`src/rtl/des_pkg.sv`:
```
// Shared constants for the DES key schedule.
// Holds the PC-1 and PC-2 selection tables, the per-round shift schedule,
// the state encoding and the half-key / subkey widths.
// All tables list DES bit numbers (1-based) exactly as printed in FIPS 46-3.
// Vector index n always carries DES bit n+1.
package des_pkg;

    localparam int HALF_W   = 28;
    localparam int SUBKEY_W = 48;

    localparam logic [1:0] IDLE = 2'd0;
    localparam logic [1:0] RUN  = 2'd1;
    localparam logic [1:0] FIN  = 2'd2;

    // PC-1: output bit i+1 (C = outputs 1..28, D = outputs 29..56) takes key bit PC1_TAB[i].
    localparam logic [5:0] PC1_TAB [0:55] = '{
        6'd57, 6'd49, 6'd41, 6'd33, 6'd25, 6'd17, 6'd9,
        6'd1,  6'd58, 6'd50, 6'd42, 6'd34, 6'd26, 6'd18,
        6'd10, 6'd2,  6'd59, 6'd51, 6'd43, 6'd35, 6'd27,
        6'd19, 6'd11, 6'd3,  6'd60, 6'd52, 6'd44, 6'd36,
        6'd63, 6'd55, 6'd47, 6'd39, 6'd31, 6'd23, 6'd15,
        6'd7,  6'd62, 6'd54, 6'd46, 6'd38, 6'd30, 6'd22,
        6'd14, 6'd6,  6'd61, 6'd53, 6'd45, 6'd37, 6'd29,
        6'd21, 6'd13, 6'd5,  6'd28, 6'd20, 6'd12, 6'd4
    };

    // PC-2: subkey bit i+1 takes bit PC2_TAB[i] of the concatenated C||D.
    localparam logic [5:0] PC2_TAB [0:47] = '{
        6'd14, 6'd17, 6'd11, 6'd24, 6'd1,  6'd5,
        6'd3,  6'd28, 6'd15, 6'd6,  6'd21, 6'd10,
        6'd23, 6'd19, 6'd12, 6'd4,  6'd26, 6'd8,
        6'd16, 6'd7,  6'd27, 6'd20, 6'd13, 6'd2,
        6'd41, 6'd52, 6'd31, 6'd37, 6'd47, 6'd55,
        6'd30, 6'd40, 6'd51, 6'd45, 6'd33, 6'd48,
        6'd44, 6'd49, 6'd39, 6'd56, 6'd34, 6'd53,
        6'd46, 6'd42, 6'd50, 6'd36, 6'd29, 6'd32
    };

    // Shift schedule S[1..16], stored 0-based: SHIFT_TAB[r] = S[r+1].
    localparam logic [1:0] SHIFT_TAB [0:15] = '{
        2'd1, 2'd1, 2'd2, 2'd2, 2'd2, 2'd2, 2'd2, 2'd2,
        2'd1, 2'd2, 2'd2, 2'd2, 2'd2, 2'd2, 2'd2, 2'd1
    };

endpackage

```
`src/rtl/des_pc2.sv`:
```
// DES PC-2 selection: picks 48 of the 56 C||D bits to form a round subkey.
// Ports:
//   halfKeys  in  56  {D, C}; index n = bit n+1 of C||D
//   subKey    out 48  index n = subkey bit n+1
// Pure wiring, no logic.
module des_pc2
    import des_pkg::*;
(
    input  logic [2*HALF_W-1:0]  halfKeys,
    output logic [SUBKEY_W-1:0]  subKey
);

    for (genvar i = 0; i < SUBKEY_W; i++) begin : gSel
        assign subKey[i] = halfKeys[PC2_TAB[i] - 6'd1];
    end

    // C||D bits 9, 18, 22, 25, 35, 38, 43, 54 are dropped by PC-2.
    logic [7:0] unusedBits;
    assign unusedBits = {halfKeys[8],  halfKeys[17], halfKeys[21], halfKeys[24],
                         halfKeys[34], halfKeys[37], halfKeys[42], halfKeys[53]};

endmodule

```
`src/rtl/des_key_schedule.sv`:
```
// Iterative DES round-key generator.
// Streams the sixteen 48-bit subkeys, one per SubKeyValid/SubKeyReady handshake.
// Encrypt emits K1..K16 (left rotations); decrypt emits K16..K1 (right rotations),
// so no key table is stored.
// Ports:
//   Clk          in   clock
//   Reset        in   async active-high reset
//   Start        in   1-cycle request, sampled only in IDLE
//   Mode         in   0 = encrypt, 1 = decrypt; latched with Start
//   Key          in   64-bit key, index n = DES bit n+1 (parity bits unused)
//   SubKeyReady  in   consumer accepts SubKey this cycle
//   SubKey       out  current subkey, index n = DES subkey bit n+1
//   SubKeyValid  out  SubKey/RoundNum valid
//   RoundNum     out  DES round number minus 1 for SubKey
//   Busy         out  run in progress (RUN or FIN)
//   Done         out  1-cycle pulse after the 16th accept
// Every output is decoded from registers only; SubKeyReady reaches only next-state logic.
module des_key_schedule
    import des_pkg::*;
(
    input  logic                 Clk,
    input  logic                 Reset,
    input  logic                 Start,
    input  logic                 Mode,
    input  logic [63:0]          Key,
    input  logic                 SubKeyReady,
    output logic [SUBKEY_W-1:0]  SubKey,
    output logic                 SubKeyValid,
    output logic [3:0]           RoundNum,
    output logic                 Busy,
    output logic                 Done
);

    logic [1:0]        state;
    logic [HALF_W-1:0] c;
    logic [HALF_W-1:0] d;
    logic              modeDec;
    logic [4:0]        issueCnt;

    logic [2*HALF_W-1:0] pc1Key;
    logic [HALF_W-1:0]   pc1C;
    logic [HALF_W-1:0]   pc1D;
    logic [3:0]          shiftIdx;
    logic [1:0]          shiftAmt;

    // In index terms a DES left rotation moves bits toward index 0.
    function automatic logic [HALF_W-1:0] rotL(input logic [HALF_W-1:0] x, input logic [1:0] s);
        return (s == 2'd2) ? {x[1:0], x[HALF_W-1:2]} : {x[0], x[HALF_W-1:1]};
    endfunction

    function automatic logic [HALF_W-1:0] rotR(input logic [HALF_W-1:0] x, input logic [1:0] s);
        return (s == 2'd2) ? {x[HALF_W-3:0], x[HALF_W-1:HALF_W-2]} : {x[HALF_W-2:0], x[HALF_W-1]};
    endfunction

    // PC-1 selection
    for (genvar i = 0; i < 2*HALF_W; i++) begin : gPc1
        assign pc1Key[i] = Key[PC1_TAB[i] - 6'd1];
    end
    assign pc1C = pc1Key[HALF_W-1:0];
    assign pc1D = pc1Key[2*HALF_W-1:HALF_W];

    // Parity bits never enter the schedule.
    logic unusedParity;
    assign unusedParity = ^{Key[7], Key[15], Key[23], Key[31], Key[39], Key[47], Key[55], Key[63]};

    // Decrypt counts rounds down: 15 - issueCnt == ~issueCnt[3:0].
    assign RoundNum = modeDec ? ~issueCnt[3:0] : issueCnt[3:0];

    // Encrypt moves to the next round (S[R+1]); decrypt undoes the current one (S[R]).
    // The wrap of RoundNum+1 on the final accept is harmless: the rotated value is never used.
    assign shiftIdx = modeDec ? RoundNum : RoundNum + 4'd1;
    assign shiftAmt = SHIFT_TAB[shiftIdx];

    always_ff @(posedge Clk or posedge Reset) begin
        if (Reset) begin
            state    <= IDLE;
            c        <= '0;
            d        <= '0;
            modeDec  <= 1'b0;
            issueCnt <= '0;
        end else begin
            case (state)
                IDLE: begin
                    if (Start) begin
                        state    <= RUN;
                        modeDec  <= Mode;
                        issueCnt <= '0;
                        // C0/D0 already equal C16/D16, so decrypt loads unrotated.
                        if (Mode) begin
                            c <= pc1C;
                            d <= pc1D;
                        end else begin
                            c <= rotL(pc1C, SHIFT_TAB[0]);
                            d <= rotL(pc1D, SHIFT_TAB[0]);
                        end
                    end
                end
                RUN: begin
                    if (SubKeyReady) begin
                        issueCnt <= issueCnt + 5'd1;
                        if (modeDec) begin
                            c <= rotR(c, shiftAmt);
                            d <= rotR(d, shiftAmt);
                        end else begin
                            c <= rotL(c, shiftAmt);
                            d <= rotL(d, shiftAmt);
                        end
                        if (issueCnt == 5'd15)
                            state <= FIN;
                    end
                end
                FIN:     state <= IDLE;
                default: state <= IDLE;
            endcase
        end
    end

    assign SubKeyValid = (state == RUN);
    assign Busy        = (state != IDLE);
    assign Done        = (state == FIN);

    des_pc2 uPc2 (
        .halfKeys ({d, c}),
        .subKey   (SubKey)
    );

endmodule

```
`config.mk`:
```
export PLATFORM = asap7
export DESIGN_NAME = des_key_schedule
export DESIGN_NICKNAME = d
export VERILOG_FILES = /design/src/rtl/des_pkg.sv /design/src/rtl/des_pc2.sv /design/src/rtl/des_key_schedule.sv
export SDC_FILE = /design/constraint.sdc
export NUM_CORES = 1
export LEC_CHECK = 0
export BUFFER_PORTS_ARGS = -buffer_cell BUFx2_ASAP7_75t_R
export CORE_ASPECT_RATIO = 0.75
export CORE_UTILIZATION = 25
export CORNER = BC
export CTS_CLUSTER_SIZE = 24
export DETAILED_ROUTE_END_ITERATION = 12
export REMOVE_ABC_BUFFERS = 1
export SYNTH_ARGS = -nofsm -noshare
export SYNTH_HDL_FRONTEND = slang
export SYNTH_SLANG_ARGS = --single-unit
```
`constraint.sdc`:
```
# times in ps, capacitances in fF
create_clock -name Clk -period 290 [get_ports Clk]
set_input_delay 14.5 -clock Clk [delete_from_list [all_inputs] [get_ports Clk]]
set_output_delay 14.5 -clock Clk [all_outputs]
set_load 1 [all_outputs]
```
-- Word-level counts from Yosys, hierarchy flattened
Memories as Yosys holds them, arrays and structs flattened.
Index checks and enable logic that the tools add are counted.
W data, S select, Z words.
- flip-flop bits (word level): 64
- memory bits (read-only): 32
- output and inout bits: 55
- word-level logic and storage cells: 49
- memories kept: 1
- add/subtract/negate cells: 2
- order comparisons: 1
- eq/ne operators: 7
- multiplexer cells: 25
- bitwise logic cells: 2
- reduce and logical (&&, ||, !) cells: 6
- memories (name ; depth ; bits a word ; rd ports ; clocked after Yosys merged registers in ; write ports ; RTL line ; text):
    (no name shown) ; 16 ; 2 ; 1 ; 0 ; 0 ; des_key_schedule.sv:72 ; assign shiftAmt = SHIFT_TAB[shiftIdx];
- operator list (cell ; count):
    $mux W28 ; 12
    $pmux W28 S2 ; 2
    $mux W2 ; 5
    $mux W5 ; 2
    $pmux W5 S2 ; 1
    $mux W4 ; 2
    $reduce_and A3 Y1 ; 2
    $add A5 B1 Y5 const B ; 1
    $eq A5 B4 Y1 const B ; 1
    $ge A5 B5 Y1 const B ; 1
    $not A4 Y5 ; 1
    $add A4 B1 Y4 const B ; 1
    $eq A2 B2 Y1 const B ; 2
    $ne A2 B2 Y1 const B ; 2
    $not A4 Y4 ; 1
    $pmux W2 S2 ; 1
    $reduce_bool A2 Y1 ; 2
    $eq A2 B1 Y1 const B ; 1
    $logic_not A2 Y1 ; 1
    $ne A2 B1 Y1 const B ; 1
    $reduce_and A2 Y1 ; 1

-- Logic depth before layout (Yosys ltp)
- depth in word-level cells: 13
- depth in mapped cells: 8
- mapped depth without buffers: 6

-- Modules after synthesis
A second synthesis with hierarchy kept.
- cell total of the unflattened synthesis: 776
- area total of the unflattened synthesis: 92.175 um^2
- modules (own cells, without submodules) (module ; instances ; cells an instance ; area each (um^2) ; seq. area each (um^2)):
    des_key_schedule ; 1 ; 728 ; 88.676 ; 24.261
    des_pc2 ; 1 ; 48 ; 3.499 ; 0.000

-- Least setup slack after synthesis
No wires, ideal clock.
- path kind: register to register
- start point: register state[0]
- end point: register c[17]
- arrival: 197.5 ps
- data required time: 274.4 ps
- setup slack: 76.9 ps
- stages on the path, launching flop included: 8
- path buffers: 2
- cell sequence: DFFASRHQNx1 AND2x2 AO21x1 NAND2x2 BUFx2 BUFx2 AOI221x1 AOI22x1
- cells in the longest elaborated chain, start to end: 3
- RTL lines (element ; RTL line ; text):
    start: declaration ; des_key_schedule.sv:34 ; logic [1:0] state;
    start signal: assignment ; des_key_schedule.sv:76 ; state <= IDLE;
    start signal: assignment ; des_key_schedule.sv:85 ; state <= RUN;
    start signal: assignment ; des_key_schedule.sv:109 ; state <= FIN;
    $eq A2 B1 Y1 or $logic_not A2 Y1 (tied branches) ; des_key_schedule.sv:82 ; case (state)
    $ne A2 B2 Y1 (no source line) or $reduce_bool A2 Y1 (tied branches) ; n/a ;
    $reduce_and A3 Y1 (no source line) ; n/a ;
    end signal: assignment ; des_key_schedule.sv:90 ; c <= pc1C;
    end signal: assignment ; des_key_schedule.sv:93 ; c <= rotL(pc1C, SHIFT_TAB[0]);
    end signal: assignment ; des_key_schedule.sv:102 ; c <= rotR(c, shiftAmt);
    end: declaration ; des_key_schedule.sv:35 ; logic [HALF_W-1:0] c;
Parallel ways exist; a longest one is shown, timed or not.
A chain may end at the register's enable or synchronous reset.

-- Worst setup path in the final report
- start point: register issueCnt[1]
- end point: register c[13]
- cells in the longest elaborated chain, start to end: 13
- RTL lines (element ; RTL line ; text):
    start: declaration ; des_key_schedule.sv:38 ; logic [4:0] issueCnt;
    start signal: assignment ; des_key_schedule.sv:100 ; issueCnt <= issueCnt + 5'd1;
    $not A4 Y4 ; des_key_schedule.sv:67 ; assign RoundNum = modeDec ? ~issueCnt[3:0] : issueCnt[3:0];
    $mux W4 * ; des_key_schedule.sv:67 ;
    $add A4 B1 Y4 ; des_key_schedule.sv:71 ; assign shiftIdx = modeDec ? RoundNum : RoundNum + 4'd1;
    $mux W4 * ; des_key_schedule.sv:71 ;
    $not A4 Y5 (not written as such) * ; des_key_schedule.sv:72 ;
    $mem_v2 Z16 W2 * ; n/a ;
    $mux W2 (not written as such) * (2 in series) ; des_key_schedule.sv:72 ;
    $eq A2 B2 Y1 * ; des_key_schedule.sv:48, des_key_schedule.sv:52 ;
    $mux W28 (on tied branches) ; des_key_schedule.sv:48, des_key_schedule.sv:52 ;
    $mux W28 * ; des_key_schedule.sv:101 ; if (modeDec) begin
    $mux W28 * ; des_key_schedule.sv:99 ; if (SubKeyReady) begin
    $pmux W28 S2 * ; des_key_schedule.sv:82 ;
    end signal: assignment ; des_key_schedule.sv:90 ;
    end signal: assignment ; des_key_schedule.sv:102 ;
    end signal: assignment ; des_key_schedule.sv:105 ; c <= rotL(c, shiftAmt);
Mark *: on every way between the ends. The rest lies on a longest branch, timed or not. The select of a mux whose other input is x is not followed.

==> summary.txt <==
Clocking
  – # Post-CTS Setup Buffers: 0
  – CTS tree: done
  – Total clock buffers created by CTS: 9
  – H-Tree Depth: 3
  – Clk root buf: BUFx8
  – Clock Tree Buf Depth: 2
  – Worst-Skew Late Latency: 42 ps
  – Clock-pin slew on the worst setup and hold paths: 11 ps
  – # clock sinks: 64
  – Post-CTS Resized: 0
  – Post-CTS Hold Fix Bufs: 1

STA
  – Worst hold margin: 3.909 ps
  – Fin worst setup slack: 19.63 ps
  – RSZ-0062 raised after global routing: false
  – Period utilisation layout: 0.9323
  – Worst slew margin: 0.4423
  – Final Hold Viols: 0
  – Slew @ Worst Pin: 178.5 ps
  – Final slew viol count: 0
  – Endpoints failing setup: 0
  – Minimum clock period: 270.4 ps
  – Fmax: 3.699 GHz
  – Clk_skew: 2.480 ps
  – Post-route setup TNS: 0 ps

Detailed routing
  – # DRC: 0
  – Routed WL per cell: 2.723 um
  – DRT Pass-1 Iters: 4
  – Vias/cell: 7.899
  – DRT iter0 DRCs: 181
  – Post-route ant nets: 0
  – Final WL: 2.636 mm
  – Vias: 7646

Synthesis
  – Synth top area share: 0.2685
  – Commonest cells in the netlist: 119 x AO21x1, 102 x BUFx2, 64 x DFFASRHQNx1
  – Netlist cell types: 33
  – Top-count cell post-synth: AO21x1
  – Sequential-to-total area share from yosys stat: 0.2685
  – Cells after synthesis: 747
  – Yosys top cell by area: DFFASRHQNx1
  – Area contributors post-synth: DFFASRHQNx1 27%, AO21x1 12%, BUFx2 8.2%, OA211x2 7.1%, OA22x2 6.1%
  – Yosys reg bits: 64
  – Ys async rst share: 1.000
  – Synth Flop Type: DFFASRHQNx1
  – Synth warn: 1
  – Post-Syn Area per Cell: 0.1210 sq um
  – Syn Std Cell Area: 90.35 sq um

Final layout
  – Fraction of layout cells with a size suffix above 1: 0.4316
  – N_diodes: 0
  – Synth-to-Final Area Change: 11.18%
  – Post-Layout Inst Area: 100.5 sq um
  – # fillers: 1703
  – Nets: 913
  – Non-filler cells, final: 968

Global routing
  – GRT Residual Overflow: 0
  – Global-route wire length before repair: 3.921 mm
  – Vias in the first global route: 6530
  – Pin count of the biggest net entering global routing: 58
  – GRT Resource Usage Total: 0.07088

Worst setup path
  – CP max FO: 56
  – CP endpoint kind: flop
  – CP Launch Type: flop
  – CP endpoint: c[13]
  – Reg2Reg Depth: 6
  – R2r setup slk: 20 ps
  – WP data arrival: 298 ps
  – Crit path kind: reg -> reg
  – R2r endpoint: c[13]
  – Crit path launch: issueCnt[1]
  – Worst Path Required: 317 ps
  – Worst r2r src: issueCnt[1]

Floorplan
  – Num rows: 60
  – Die width: 23.95 um
  – Die H: 18.46 um
  – Initial Utilization: 0.2544
  – # IOs: 124
  – Die area: 442.2 sq um
  – Placeable Area: 355.2 sq um

Power and ir drop
  – PwrDens: 35380 nW/um^2
  – Combinational power share: 0.686
  – Lkg Pwr: 0.05347 uW
  – Peak VDD IR: 11.03 mV
  – Int Pwr: 2029 uW
  – P_sw: 1525 uW
  – Clk pwr share: 0.089
  – Switch share: 0.4292
  – Sequential power share: 0.225

Run status
  – Status: complete, no violations

Placed design
  – Dpl hpwl: 1.864 mm
  – Inst Count DP: 951
  – Cell Area, Placed: 98.09 sq um
  – Port Buf Inserts: 115
  – Pre-CTS setup slack: 29.00 ps
  – Routability cong.: 0.5587

Min path
  – Hold wc startpoint: SubKeyReady
  – Hold Path Stages: 4
  – Worst Hold Class: in -> reg

Job
  – Max-Cap Viols: 0
[cell type report]
cell class / instances / area [sq um] / area share
Timing Repair Buffer: 142 / 11.07 / 0.1102
Sequential cell: 64 / 24.26 / 0.2415
Multi-Input combinational cell: 503 / 53.96 / 0.5372
Tie cell: 64 / 2.799 / 0.02787
Clock buffer: 15 / 2.216 / 0.02206
Tap cell: 120 / 3.499 / 0.03483
Inverter: 60 / 2.654 / 0.02642
[cell usage in the layout (no fill, tap or decap), types with 19 or more instances in the layout]
cell type	netlist	final
AND2x2	53	53
AO21x1	119	119
AOI21x1	28	28
BUFx2	102	121
BUFx3	9	19
DFFASRHQNx1	64	64
INVx1	59	58
OA211x2	55	55
OA21x2	45	45
OA22x2	38	38
OAI21x1	31	31
OR3x1	42	42
TIEHIx1	1	64
[cells by family after synthesis]
logic type,count (synthesis),share of synthesized area
compound gates,355,0.4468
xor+xnor,4,0.007100
buf+inv,179,0.1344
flops,64,0.2685
other cells,1,0.0004841
simple gates,144,0.1426
[power by group through the flow]
stage | sequential, uW | clock [uW] | combinational (uW)
after CTS | 796 | 320 | 2440
final | 798 | 317 | 2440
after floorplan | 814 | 0 | 1950
after global routing | 811 | 331 | 2550
after global placement | 802 | 0 | 2430
after detailed placement | 802 | 0 | 2430
[routing by layer]
layer | wire, um | track usage | up-vias
M1 | - | - | 2772
M2 | 1104 | 0.1807 | 4244
M3 | 1126 | 0.1221 | 549
M4 | 285 | 0.02460 | 79
M5 | 119 | 0.02259 | 2
M6 | 0 | 0 | 0
M7 | 0 | 0 | -
[critical path, cell delays in order, from the launching register on]
cell and delay, ps:
DFFASRHQNx1 61, AND4x2 59, NOR2x2 16, BUFx6f 32, OA211x2 39, AOI211x1 11
OA22x2 19
[through the flow]
step             util  total power, uW
2_1_floorplan       -             2762
3_3_place_gp   0.2762             3228
3_5_place_dp   0.2762             3235
4_1_cts        0.2826             3555
5_1_grt        0.2828             3691
6_report       0.2828             3554
[worst min-delay path by stage]
stage                    end  slack (ps)
finish              state[1]           4
global route        state[1]           4
CTS                 state[1]           1
detailed placement  state[0]          45
global placement    state[0]          45
floorplan           state[1]          27
[registers in the layout, summed over array words and instances, names as in the netlist]
name,flops
c,28
state,2
d,28
issueCnt,5
modeDec,1
Power figures use the tool's default switching activity.
